## config.mk

```make
export PLATFORM = ihp-sg13g2
export DESIGN_NAME = mii_tx_frame_sink
export DESIGN_NICKNAME = d
export VERILOG_FILES = /design/src/rtl/mii_tx_frame_sink.sv
export SDC_FILE = /design/constraint.sdc
export NUM_CORES = 1
export LEC_CHECK = 0
export BUFFER_PORTS_ARGS = -buffer_cell sg13g2_buf_2
export CORE_UTILIZATION = 50
export CTS_CLUSTER_DIAMETER = 120
export DETAILED_ROUTE_END_ITERATION = 16
export PLACE_DENSITY = 0.73
export SETUP_SLACK_MARGIN = 0.2
export SKIP_LAST_GASP = 1
export SYNTH_ARGS = -nofsm -noshare
export SYNTH_HDL_FRONTEND = slang
export SYNTH_SLANG_ARGS = --single-unit
```

## constraint.sdc

```tcl
create_clock -name phy_clk -period 1.6 [get_ports phy_clk]
set_clock_uncertainty 0.15 [all_clocks]
set_input_delay 0.16 -clock phy_clk [delete_from_list [all_inputs] [get_ports phy_clk]]
set_output_delay 0.16 -clock phy_clk [all_outputs]
set_load 0.01 [all_outputs]
```

## src/rtl/mii_tx_frame_sink.sv

```systemverilog
// PHY-end MII transmit sink: strips preamble/SFD, assembles nibbles into a byte
// stream with sof/eof markers, and reports CRC-32, alignment and length status per frame.
module mii_tx_frame_sink #(
  parameter int MIN_FRAME = 64,
  parameter int MAX_FRAME = 1518,
  parameter int PRE_MIN   = 1,
  parameter int LEN_W     = 11
) (
  input  logic             phy_clk,
  input  logic             rst,
  input  logic             tx_en,
  input  logic [3:0]       tx_data,
  output logic [7:0]       m_data,
  output logic             m_valid,
  output logic             m_sof,
  output logic             m_eof,
  output logic             m_err,
  output logic [LEN_W-1:0] frame_len,
  output logic [15:0]      frm_ok_cnt,
  output logic [15:0]      frm_err_cnt
);

  typedef enum logic [1:0] {IDLE, PRE, DATA, DROP} state_t;

  localparam logic [31:0]      CRC_POLY = 32'hEDB88320;
  localparam logic [31:0]      CRC_INIT = 32'hFFFFFFFF;
  localparam logic [31:0]      CRC_GOOD = 32'hC704DD7B;
  localparam logic [LEN_W-1:0] LEN_SAT  = '1;
  localparam logic [7:0]       PRE_SAT  = '1;

  state_t           state, state_nxt;
  logic             en_q;
  logic [7:0]       pre_cnt;
  logic [3:0]       low_nib;
  logic             nib_odd;
  logic [7:0]       hold;
  logic             hold_vld;
  logic             sof_pend;
  logic [LEN_W-1:0] byte_cnt;
  logic [31:0]      crc;

  logic             pre_start, sfd_seen, frame_close, abort, close_bad;
  logic [7:0]       byte_new;

  function automatic logic [31:0] crc_byte(input logic [31:0] c_in, input logic [7:0] data);
    logic [31:0] c;
    c = c_in ^ {24'd0, data};
    for (int i = 0; i < 8; i++) c = c[0] ? ((c >> 1) ^ CRC_POLY) : (c >> 1);
    return c;
  endfunction

  // The reflected register holds the residue LSB-first; compare it in normal bit order.
  function automatic logic [31:0] bit_rev32(input logic [31:0] v);
    logic [31:0] r;
    for (int i = 0; i < 32; i++) r[i] = v[31-i];
    return r;
  endfunction

  always_ff @(posedge phy_clk) begin
    if (rst) state <= IDLE;
    else     state <= state_nxt;
  end

  always_comb begin
    // NOTE: default assignment first so no path leaves state_nxt unassigned (no latch).
    state_nxt = state;
    unique case (state)
      IDLE: if (tx_en) state_nxt = (tx_data == 4'h5 && !en_q) ? PRE : DROP;
      PRE: begin
        if (!tx_en)                                        state_nxt = IDLE;
        else if (tx_data == 4'hD && pre_cnt >= 8'(PRE_MIN)) state_nxt = DATA;
        else if (tx_data != 4'h5)                          state_nxt = DROP;
      end
      DATA:    if (!tx_en) state_nxt = IDLE;
      DROP:    if (!tx_en) state_nxt = IDLE;
      default: state_nxt = IDLE;
    endcase
  end

  always_comb begin
    pre_start   = (state == IDLE) && (state_nxt == PRE);
    sfd_seen    = (state == PRE) && (state_nxt == DATA);
    frame_close = (state == DATA) && !tx_en;
    abort       = ((state == PRE) || (state == DROP)) && !tx_en;
    byte_new    = {tx_data, low_nib};
    close_bad   = (bit_rev32(crc) != CRC_GOOD) || nib_odd ||
                  (byte_cnt < LEN_W'(MIN_FRAME)) || (byte_cnt > LEN_W'(MAX_FRAME));
  end

  // en_q resets high: a frame already in flight when reset releases is dropped, not re-synced.
  always_ff @(posedge phy_clk) begin
    if (rst) begin
      m_data      <= '0;
      m_valid     <= 1'b0;
      m_sof       <= 1'b0;
      m_eof       <= 1'b0;
      m_err       <= 1'b0;
      frame_len   <= '0;
      frm_ok_cnt  <= '0;
      frm_err_cnt <= '0;
      en_q        <= 1'b1;
      pre_cnt     <= '0;
      low_nib     <= '0;
      nib_odd     <= 1'b0;
      hold        <= '0;
      hold_vld    <= 1'b0;
      sof_pend    <= 1'b0;
      byte_cnt    <= '0;
      crc         <= CRC_INIT;
    end else begin
      // NOTE: non-blocking throughout so every register samples pre-edge values.
      en_q    <= tx_en;
      m_valid <= 1'b0;
      m_sof   <= 1'b0;
      m_eof   <= 1'b0;
      m_err   <= 1'b0;

      if (pre_start)
        pre_cnt <= 8'd1;
      else if (state == PRE && tx_en && tx_data == 4'h5 && pre_cnt != PRE_SAT)
        pre_cnt <= pre_cnt + 8'd1;

      if (sfd_seen) begin
        nib_odd  <= 1'b0;
        hold_vld <= 1'b0;
        sof_pend <= 1'b1;
        byte_cnt <= '0;
        crc      <= CRC_INIT;
      end

      if (state == DATA && tx_en) begin
        if (!nib_odd) begin
          low_nib <= tx_data;
          nib_odd <= 1'b1;
        end else begin
          nib_odd  <= 1'b0;
          hold     <= byte_new;
          hold_vld <= 1'b1;
          crc      <= crc_byte(crc, byte_new);
          if (byte_cnt != LEN_SAT) byte_cnt <= byte_cnt + 1'b1;
          if (hold_vld) begin
            m_valid  <= 1'b1;
            m_data   <= hold;
            m_sof    <= sof_pend;
            sof_pend <= 1'b0;
          end
        end
      end

      if (frame_close) begin
        nib_odd  <= 1'b0;
        hold_vld <= 1'b0;
        sof_pend <= 1'b0;
        crc      <= CRC_INIT;
        if (hold_vld) begin
          m_valid   <= 1'b1;
          m_data    <= hold;
          m_sof     <= sof_pend;
          m_eof     <= 1'b1;
          m_err     <= close_bad;
          frame_len <= byte_cnt;
          if (close_bad) frm_err_cnt <= frm_err_cnt + 16'd1;
          else           frm_ok_cnt  <= frm_ok_cnt + 16'd1;
        end else begin
          frm_err_cnt <= frm_err_cnt + 16'd1;
        end
      end

      if (abort) frm_err_cnt <= frm_err_cnt + 16'd1;
    end
  end

endmodule

```

### After elaboration in Yosys (flattened, before gate mapping)

Cells that the tools add are included.

| operators by class | value |
|---|---|
| reduce and logical (&&, ||, !) cells | 30 |
| bitwise operators | 13 |
| equality and inequality tests | 12 |
| add/subtract/negate cells | 4 |
| magnitude comparators | 3 |
| mux-type cells | 53 |

Operators by type and width:

| cell | number |
|---|---|
| 2-to-1 mux 32 bit | 11 |
| NOT 13 -> 14 bit | 8 |
| 2-to-1 mux 16 bit | 4 |
| 2-to-1 mux 11 bit | 4 |
| 2-to-1 mux 8 bit | 5 |
| adder 16 x 1 -> 16 bit, second input constant | 2 |
| != test 32 bit, second input constant | 1 |
| XOR 32 x 8 -> 32 bit | 1 |
| 2-to-1 mux 1 bit | 22 |
| 2-to-1 mux 2 bit | 6 |
| adder 11 x 1 -> 11 bit, second input constant | 1 |
| > comparator 11 bit, second input constant | 1 |
| less-than comparator 11 x 7 -> 1 bit, second input constant | 1 |
| != test 11 bit, second input constant | 1 |
| logical AND 1 bit | 10 |
| adder 8 x 1 -> 8 bit, second input constant | 1 |
| greater-or-equal comparator 8 x 1 -> 1 bit, second input constant | 1 |
| != test 8 bit, second input constant | 1 |
| AND reduction 2 bit | 4 |
| OR reduction 2 bit | 4 |
| equality test 2 bit, second input constant | 3 |
| one-hot mux 2 bit (3 select lines) | 1 |
| nonzero test 2 bit | 3 |
| equality test 2 x 1 -> 1 bit, second input constant | 2 |
| other kinds (10) | 17 |

| word-level totals | value |
|---|---|
| bits in registers | 124 |
| input port bits | 7 |
| logic and storage cells | 134 |
| output and inout port bits | 55 |

### Logic depth before layout (Yosys ltp)

Gate-level depths: netlist (run 1).

| depth | value |
|---|---|
| word-level depth | 19 |
| gate-level depth with buffers | 9 |
| gate-level depth less buffers | 6 |

### Least setup slack after synthesis (run 1)

No wires, ideal clock.

| timing | value |
|---|---|
| kind | flip-flop to flip-flop |
| from | register crc[2] |
| to | register crc[19] |
| library setup time | 0.123 ns |
| clock period less this slack | 1.594 ns |
| path slack | 0.006 ns |
| stages on the path, launching flop included | 7 |
| data required time | 1.327 ns |
| buffers on the path | 0 |
| data arrival time | 1.322 ns |
| cell sequence | dfrbpq_1 > xnor2_1 > xnor2_1 > xnor2_1 > xnor2_1 > and4_1 > nor3_1 |

| between the ends | value |
|---|---|
| cells in the longest elaborated chain, start to end | 15 |

RTL lines:

| element | line | RTL |
|---|---|---|
| from (decl) | 40 | `logic [31:0] crc;` |
| from (signal assigned) | 139 | `crc <= crc_byte(crc, byte_new);` |
| XOR 32 x 8 -> 32 bit * | 47 | `c = c_in ^ {24'd0, data};` |
| 2-to-1 mux 32 bit * (3 in series) | 48 | `for (int i = 0; i < 8; i++) c = c[0] ? ((c >> 1) ^ CRC_POLY) : (c >> 1);` |
| NOT 13 -> 14 bit (no line) | - |  |
| 2-to-1 mux 32 bit * (2 in series) | 48 |  |
| NOT 13 -> 14 bit (no line) | - |  |
| 2-to-1 mux 32 bit * | 48 |  |
| NOT 13 -> 14 bit (no line) | - |  |
| 2-to-1 mux 32 bit * | 48 |  |
| NOT 13 -> 14 bit (no line) | - |  |
| 2-to-1 mux 32 bit * | 48 |  |
| 2-to-1 mux 32 bit * | 132 | `if (!nib_odd) begin` |
| 2-to-1 mux 32 bit * | 131 | `if (state == DATA && tx_en) begin` |

Mark *: on every way between the ends. The rest lies on a longest branch, timed or not.
A chain may end at the register's enable or synchronous reset.

### Worst setup path after layout (run 1)

| timing | value |
|---|---|
| from | register crc[0] |
| to | register frm_ok_cnt[11] |

| between the ends | value |
|---|---|
| cells in the longest elaborated chain, start to end | 6 |

RTL lines:

| element | line | RTL |
|---|---|---|
| != test 32 bit | 86 | `close_bad = (bit_rev32(crc) != CRC_GOOD) \|\| nib_odd \|\|` |
| logical OR 1 bit (2 in series) | 86 |  |
| logical OR 1 bit | 87 | `(byte_cnt < LEN_W'(MIN_FRAME)) \|\| (byte_cnt > LEN_W'(MAX_FRAME));` |
| NOT 1 bit (no line) | - |  |
| AND reduction 3 bit (no line) | - |  |
| to (signal assigned) | 163 | `else frm_ok_cnt <= frm_ok_cnt + 16'd1;` |
| to (decl) | 19 | `output logic [15:0] frm_ok_cnt,` |

No other way between the ends.

==> run_results.csv, run 1 <==
group,metric,value,unit
clock_network,clockBufferDepth,3,
timing,tns,-0.876,ns
global_route,grt_max_degree,17,
detailed_routing,antenna_left,0,
clock_network,cts_buffers,49,
floorplan,rows,41,
setup_path,reg2reg_depth,8,
synthesis,yosys_warnings,1,
place,dp_slack,-0.168,ns
timing,whs,0.0472,ns
detailed_routing,wire_per_inst,23.1,um
detailed_routing,metal2_length,14.2,mm
floorplan,fp.dieH,192,um
cells_and_area,fin_nets,1153,
synthesis,synth_area_leaders,"dfrbpq_1, xnor2_1, nor2_1",
timing,rsz0062_at_grt,"yes",
synthesis,synth_ff_type,"dfrbpq_1",
clock_network,clk_latency,0.36,ns
setup_path,reg2reg_from,"crc[0]",
cells_and_area,nFillCells,1089,
global_route,grt_pass1_wl,40.1,mm
synthesis,synth_top_cell_by_area,"dfrbpq_1",
synthesis,seq_area_frac_synth,0.491,
clock_network,cts-root-buf,"buf_8",
clock_network,cts_tree,"done",
setup_path,startpoint,"crc[0]",
floorplan,die_area,0.0370,mm^2
timing,hold_violations,0,
synthesis,synthCells,781,
timing,tightest_slew,0.358,ns
job,cap_viol_max_count,0,
place,dp_hpwl,18.3,mm
timing,setup_viol,20,
setup_path,start_kind,"register",
detailed_routing,drt_iter0_drc,409,
timing,fin_ws,-0.115,ns
global_route,track_usage,0.0930,
global_route,antenna_found_initial,0,
status,status,"complete, but fails checks",
detailed_routing,routed_wl,26.5,mm
timing,max_freq,0.583,GHz
global_route,first_global_vias,6258,
timing,slew_viol_final,0,
place,io_buffer_count,61,
synthesis,synth_top_area_share,0.491,
clock_network,clock_sinks,124,
detailed_routing,drc,0,
synthesis,ys_ff_latch,124,
power,p_leak,586,nW
detailed_routing,metal3_length,10.9,mm
clock_network,clk_pin_slew,0.02,ns
detailed_routing,vias,6487,
hold_path,min_from,"tx_data[0]",
setup_path,regToRegSetupSlack,-0.12,ns
synthesis,syn_area,0.0124,mm^2
floorplan,ios,62,
cells_and_area,drive_gt1_frac,0.201,
timing,period_share,1.07,
setup_path,reg2reg_to,"frm_ok_cnt[11]",
detailed_routing,via_per_inst,5.64,
global_route,overflow,0,
setup_path,cp.required,1.70,ns
setup_path,cp-end-kind,"register",
timing,slew-limit-headroom,0.857,
synthesis,post-synth-top-count-cell,"dfrbpq_1",
status,failed_checks,"fanout limit, setup timing",
floorplan,tap_cells,0,
synthesis,synth.distinct_cells,29,
cells_and_area,areaGrowthSynthToFinish,38.0,%
timing,drv_fanout,1,
hold_path,min_to,"pre_cnt[0]",
floorplan,start_util,0.509,
setup_path,crit_arrival,1.81,ns
floorplan,core_area,0.0243,mm^2
synthesis,synth_area_per_cell,15.8,um^2
hold_path,hp-class,"in2reg",
hold_path,worstHoldPathCells,5,
detailed_routing,dr.pass1.iters,5,
timing,period_minus_slack,1.72,ns
detailed_routing,wl_metal4,1.36,mm
place,placed_cell_area,0.0145,mm^2
synthesis,synthTopCellsByCount,"dfrbpq_1, nor2_1, nand2_1",
place,gp_congestion,0.490,
power,peakVddDrop,4.09,mV
power,cellPowerDensity,512,mW/mm^2
cells_and_area,design_area,0.0171,mm^2
clock_network,htree_levels,5,
floorplan,die_w,192,um
setup_path,critPathKind,"reg2reg",
setup_path,crit_path_max_fanout,6,
cells_and_area,num_antenna_cells,0,
per-layer routing:
layer / share of wire / global-route usage
Metal2: 0.54 / 0.243
Metal3: 0.41 / 0.138
Metal4: 0.051 / 0.00265
Metal5: 0.00053 / 0
kinds of logic (layout without fill, tap and decap cells):
family                 Yosys count  count (layout)  share of synthesized area
flip-flops                     124             124                      0.491
XOR/XNOR                        84              84                     0.0985
other                            1             124                   0.000587
multiplexers                    11              11                     0.0161
buffers and inverters           78             324                     0.0444
AND/OR/NAND/NOR                350             350                      0.248
AO/OA/AOI/OAI                  133             133                      0.102
critical path, cell delays in order, from the launching register on:
cell	delay, ns
dfrbpq_2	0.22
and4_1	0.21
nand4_1	0.15
nor4_2	0.16
nand4_1	0.17
buf_4	0.15
buf_8	0.09
nor3_2	0.12
mux2_1	0.18
cell usage in the layout, fill, tap and decap left out, drive strengths merged, types with 13 or more instances in the layout:
cell,Yosys,final
nand4,13,13
tiehi,1,124
nand2,86,86
xor2,16,16
o21ai,55,55
nor3,44,44
buf,56,292
nand3,18,18
or3,17,17
inv,22,26
nor2b,22,22
dfrbpq,124,124
a21oi,63,63
and2,13,13
nor2,89,89
xnor2,68,68
area by class of cell:
cell class	instances	area, um^2	area share
Clock buffer	51	1520	0.0889
Clock inverter	4	21.8	0.00128
Inverter	22	120	0.00701
Multi-Input combinational cell	578	5990	0.351
Sequential cell	124	6110	0.358
Tie cell	124	900	0.0527
Timing Repair Buffer	247	2420	0.142
state kept, by name (all words and copies together), names as in the netlist, 2 cells and up:
| signal | flops |
|---|---|
| byte_cnt | 11 |
| low_nib | 4 |
| frame_len | 11 |
| frm_err_cnt | 16 |
| crc | 32 |
| state | 2 |
| pre_cnt | 8 |
| m_data | 8 |
| hold | 8 |
| frm_ok_cnt | 16 |
metrics by stage:
step / util / total power [mW] / instances
6_report: 0.702 / 8.74 / 1150
5_1_grt: 0.702 / 8.97 / 1150
4_1_cts: 0.682 / 8.72 / 1128
3_5_place_dp: 0.596 / 4.51 / 1034
3_3_place_gp: 0.596 / 4.51 / 1034
2_1_floorplan: - / 4.41 / 904
where the power goes:
| part | internal [mW] | switching, mW |
|---|---|---|
| logic | 0.191 | 0.260 |
| clock network | 2.98 | 1.18 |
| registers | 4.12 | 0.0131 |
worst max-delay path by stage:
stage / endpoint / depth (start not counted)
floorplan: crc[19] / 6
finish: frm_ok_cnt[11] / 8
CTS: frm_ok_cnt[11] / 8
global placement: frm_ok_cnt[15] / 7
global route: frm_ok_cnt[11] / 8
detailed placement: frm_ok_cnt[11] / 8
what timing repair did:
action                                 in CTS  in global routing
hold buffers                                6                  1
setup buffers                              33                 22
resized for setup                          50                 55
endpoints found under the hold margin      13                  2
pin swaps                                  26                 23
setup endpoints to repair                  91                 98
Note: power is estimated with default switching activity, not from simulation.
==> run 2: changes to the inputs <==
--- a/constraint.sdc
+++ b/constraint.sdc
@@ -4,2 +4,2 @@
 set_output_delay 0.16 -clock phy_clk [all_outputs]
-set_load 0.01 [all_outputs]
+set_load 0.05 [all_outputs]
==> run 2 against run 1 <==
  * The flow still finishes with violations (fanout limit, setup timing)
  * Total power is 0.41% higher
  * Fmax up 5.4%
  * Flip-flop and latch count unchanged
  * Via count did not move
  * Setup slack better by 0.087 ns
  * Register-to-register slack better by 0.09 ns
  * Worst hold slack improved by 0.018 ns
  * Critical path depth did not move
  * Utilization up 0.66 points
  * Critical endpoint is now frm_ok_cnt[13]
==> run_results.csv, run 2 (synthesis results as in run 1) <==
group,metric,value,unit
setup_path,cp-end-kind,"register",
hold_path,min_from,"tx_data[1]",
detailed_routing,dr.pass1.iters,4,
detailed_routing,wl_metal4,1.43,mm
timing,fin_ws,-0.0279,ns
timing,max_freq,0.614,GHz
clock_network,clockBufferDepth,3,
cells_and_area,areaGrowthSynthToFinish,39.3,%
job,cap_viol_max_count,0,
detailed_routing,wire_per_inst,22.4,um
clock_network,clock_sinks,124,
cells_and_area,final_common_cell,"buf_1",
place,dp_slack,-0.102,ns
timing,tightest_slew,0.365,ns
detailed_routing,drt_iter0_drc,396,
place,gp_congestion,0.492,
timing,whs,0.0656,ns
clock_network,clk_pin_slew,0.02,ns
timing,setup_viol,7,
cells_and_area,reg_top3,"crc x32, frm_err_cnt x16, frm_ok_cnt x16",
power,p_leak,584,nW
floorplan,ios,62,
timing,hold_violations,0,
power,peakVddDrop,11.4,mV
detailed_routing,metal3_length,10.7,mm
global_route,grt_pass1_wl,39.7,mm
setup_path,crit_path_max_fanout,7,
cells_and_area,fin_nets,1168,
cells_and_area,drive_gt1_frac,0.219,
cells_and_area,utilization,0.708,
global_route,overflow,0,
timing,period_share,1.02,
detailed_routing,via_per_inst,5.56,
floorplan,tap_cells,0,
timing,rsz0062_at_grt,"yes",
clock_network,cts-root-buf,"buf_8",
clock_network,clk_latency,0.37,ns
cells_and_area,mostFrequentLayoutCells,"buf_1, tiehi, buf_2",
setup_path,critPathKind,"reg2reg",
timing,slew-limit-headroom,0.855,
power,cellPowerDensity,509,mW/mm^2
floorplan,core_area,0.0243,mm^2
global_route,first_global_vias,6284,
floorplan,start_util,0.509,
global_route,grt_max_degree,17,
place,dp_hpwl,17.7,mm
detailed_routing,drc,0,
timing,slew_viol_final,0,
cells_and_area,regMostFlops,"crc",
setup_path,crit_arrival,1.72,ns
global_route,track_usage,0.0925,
status,status,"complete, but fails checks",
detailed_routing,top_layer_used,"Metal5",
clock_network,htree_levels,5,
clock_network,cts_buffers,49,
setup_path,cp.required,1.70,ns
cells_and_area,final_cells,1166,
timing,drv_fanout,1,
status,failed_checks,"fanout limit, setup timing",
cells_and_area,largest_reg_flops,32,
place,io_buffer_count,61,
place,dp.cells,1036,
setup_path,reg2reg_from,"crc[7]",
setup_path,startpoint,"crc[7]",
setup_path,start_kind,"register",
floorplan,fp.dieH,192,um
hold_path,hp-class,"in2reg",
floorplan,rows,41,
cells_and_area,num_antenna_cells,0,
clock_network,cts_tree,"done",
floorplan,die_w,192,um
detailed_routing,vias,6487,
timing,period_minus_slack,1.63,ns
detailed_routing,antenna_left,0,
detailed_routing,routed_wl,26.1,mm
global_route,antenna_found_initial,0,
floorplan,die_area,0.0370,mm^2
power,power,8.78,mW
detailed_routing,metal2_length,13.9,mm
run 2: cell types whose count changed in the layout (fill, tap and decap cells not counted), moves of 3 or more:
cell / before / now
buf_2: 96 / 108
a21oi_2: 1 / 4
nor3_1: 27 / 32
a21oi_1: 62 / 59
buf_1: 120 / 126
dfrbpq_1: 104 / 91
nor3_2: 17 / 12
dfrbpq_2: 20 / 33
buf_8: 55 / 49
run 2: worst paths after layout:
| kind | cells past startpoint | slack, ns | end |
|---|---|---|---|
| setup / recovery | 8 | -0.03 | frm_ok_cnt[13] |
| hold / removal | 5 | 0.07 | pre_cnt[0] |
| setup reg to reg | 8 | -0.03 | frm_ok_cnt[13] |
| hold reg to reg | 1 | 0.13 | m_sof |
run 2: metal layers:
metal,global-route usage,vias to the layer above
Metal1,-,3389
Metal2,0.236,2870
Metal3,0.142,222
Metal4,0.00133,6
Metal5,0,-
run 2: metrics by stage:
step / area [um^2] / TNS (ns)
final: 17200 / -0.118
after global placement: 14500 / -0.101
after detailed placement: 14500 / -0.372
after CTS: 16700 / 0
after floorplan: 13400 / 0
after global routing: 17200 / -1.96
run 2: power breakdown:
group	switching, mW	internal (mW)
logic	0.270	0.199
registers	0.0128	4.12
clock network	1.19	2.99
run 2: critical path: stages (launching register included):
cell and delay (ns):
dfrbpq_2 0.20, and4_1 0.17, nand4_1 0.15, nor4_2 0.16
nand4_1 0.20, buf_4 0.15, buf_1 0.08, nor3_2 0.09
mux2_1 0.17
run 2: final cells by class:
class / instances / area, um^2
Clock buffer: 52 / 1530
Fill cell: 1055 / 7090
Multi-Input combinational cell: 578 / 5990
Inverter: 22 / 120
Clock inverter: 4 / 21.8
Sequential cell: 124 / 6130
Timing Repair Buffer: 262 / 2540
Tie cell: 124 / 900
run 2: timing repair:
item	CTS	global route
endpoints found under the setup margin	91	102
resized for setup	54	59
pin swaps	31	56
setup buffers	38	29
hold endpoints to repair	13	0
hold buffers	7	0
==> run 3: changes to the inputs <==
RECOVER_POWER = 50   (was unset)
==> run 3 against run 2 <==
  * The run still ends with fanout limit, setup timing unresolved
  * Setup slack got worse by 0.015 ns
  * Via count barely moved
  * Clock power about the same
  * Critical path depth unchanged
  * Flip-flop and latch count is the same
  * Total power hardly changed
  * Largest cell class unchanged
  * Cell area decreased by 0.77%
==> run_results.csv, run 3 (synthesis results as in run 1) <==
group,metric,value,unit
hold_path,min_to,"pre_cnt[0]",
floorplan,fp.dieH,192,um
global_route,grt_pass1_wl,39.7,mm
floorplan,core_area,0.0243,mm^2
timing,slew-limit-headroom,0.852,
place,dp_slack,-0.102,ns
floorplan,start_util,0.509,
detailed_routing,drt_iter0_drc,389,
global_route,antenna_found_initial,0,
floorplan,ios,62,
setup_path,start_kind,"register",
setup_path,cp-end-kind,"register",
cells_and_area,largest_reg_flops,32,
setup_path,crit_arrival,1.74,ns
timing,hold_violations,0,
detailed_routing,wire_per_inst,22.3,um
detailed_routing,drc,0,
cells_and_area,mostFrequentLayoutCells,"buf_1, tiehi, dfrbpq_1",
timing,tns,-0.227,ns
timing,period_minus_slack,1.64,ns
timing,whs,0.0701,ns
cells_and_area,areaGrowthSynthToFinish,38.2,%
clock_network,cts_buffers,49,
power,cellPowerDensity,513,mW/mm^2
timing,fin_ws,-0.0430,ns
clock_network,clock_sinks,124,
setup_path,cp.required,1.70,ns
cells_and_area,num_antenna_cells,0,
detailed_routing,vias,6482,
hold_path,hp-class,"in2reg",
timing,drv_fanout,1,
floorplan,rows,41,
job,cap_viol_max_count,0,
global_route,track_usage,0.0925,
clock_network,clockBufferDepth,3,
hold_path,worstHoldPathCells,5,
setup_path,crit_path_max_fanout,7,
detailed_routing,routed_wl,26.0,mm
setup_path,regToRegSetupSlack,-0.04,ns
cells_and_area,fin_nets,1168,
global_route,grt_max_degree,17,
timing,rsz0062_at_grt,"yes",
place,io_buffer_count,61,
clock_network,clk_latency,0.37,ns
detailed_routing,dr.pass1.iters,4,
timing,tightest_slew,0.370,ns
clock_network,cts-root-buf,"buf_8",
setup_path,reg2reg_from,"crc[7]",
timing,slew_viol_final,0,
global_route,overflow,0,
status,failed_checks,"fanout limit, setup timing",
hold_path,min_from,"tx_data[1]",
clock_network,cts_tree,"done",
timing,period_share,1.03,
floorplan,tap_cells,0,
cells_and_area,utilization,0.703,
global_route,first_global_vias,6284,
floorplan,die_w,192,um
clock_network,htree_levels,5,
setup_path,reg2reg_depth,8,
cells_and_area,regMostFlops,"crc",
timing,setup_viol,8,
cells_and_area,reg_top3,"crc x32, frm_err_cnt x16, frm_ok_cnt x16",
detailed_routing,via_per_inst,5.56,
cells_and_area,drive_gt1_frac,0.163,
setup_path,reg2reg_to,"frm_ok_cnt[13]",
clock_network,clk_pin_slew,0.02,ns
floorplan,die_area,0.0370,mm^2
detailed_routing,antenna_left,0,
cells_and_area,final_common_cell,"buf_1",
place,dp_hpwl,17.7,mm
setup_path,critPathKind,"reg2reg",
power,peakVddDrop,11.3,mV
timing,max_freq,0.609,GHz
cells_and_area,nFillCells,1103,
power,p_leak,582,nW
place,gp_congestion,0.492,
status,status,"complete, but fails checks",
power,power,8.77,mW
[run 3: report_power, final]
part | total [mW] | switching [mW] | internal [mW]
registers | 4.13 | 0.0124 | 4.12
clock network | 4.18 | 1.19 | 2.99
logic | 0.464 | 0.269 | 0.195
total | 8.77 | 1.47 | 7.30
[run 3: through the flow]
stage	cells	cell area, um^2
6_report	1166	17100
5_1_grt	1166	17100
4_1_cts	1137	16700
3_5_place_dp	1036	14500
3_3_place_gp	1036	14500
2_1_floorplan	904	13400
[run 3: final cells by class]
| class | instances | area, um^2 | area share |
|---|---|---|---|
| flip-flops and latches | 124 | 6130 | 0.359 |
| tie cells | 124 | 900 | 0.0526 |
| repair buffers | 262 | 2420 | 0.141 |
| clock buffers | 52 | 1530 | 0.0892 |
| clock inverters | 4 | 21.8 | 0.00127 |
| inverters | 22 | 120 | 0.00700 |
| multi-input cells | 578 | 5980 | 0.350 |
[run 3: critical path, stage by stage (launching register included)]
cell      delay (ns)
dfrbpq_2        0.20
and4_1          0.17
nand4_1         0.15
nor4_2          0.16
nand4_1         0.20
buf_4           0.15
buf_1           0.08
nor3_2          0.09
mux2_1          0.17
[run 3: worst max path at each step]
| stage | slack [ns] | startpoint | endpoint |
|---|---|---|---|
| global placement | -0.05 | crc[11] | frm_ok_cnt[15] |
| finish | -0.04 | crc[7] | frm_ok_cnt[13] |
| CTS | 0.006 | crc[11] | frm_ok_cnt[13] |
| floorplan | 0.05 | crc[3] | crc[19] |
| detailed placement | -0.10 | crc[11] | frm_ok_cnt[15] |
| global route | -0.14 | crc[0] | frm_ok_cnt[13] |
[run 3: routing by layer]
| metal | wire length [um] | track usage | up-vias |
|---|---|---|---|
| Metal5 | 17 | 0 | - |
| Metal4 | 1210 | 0.00133 | 5 |
| Metal3 | 10700 | 0.142 | 201 |
| Metal2 | 14100 | 0.236 | 2893 |
| Metal1 | - | - | 3383 |
[run 3: timing repair]
item	in CTS	in global routing
endpoints found under the hold margin	13	0
setup buffers	38	29
endpoints found under the setup margin	91	102
gates resized for setup	54	59
pin swaps	31	56
hold buffers	7	0
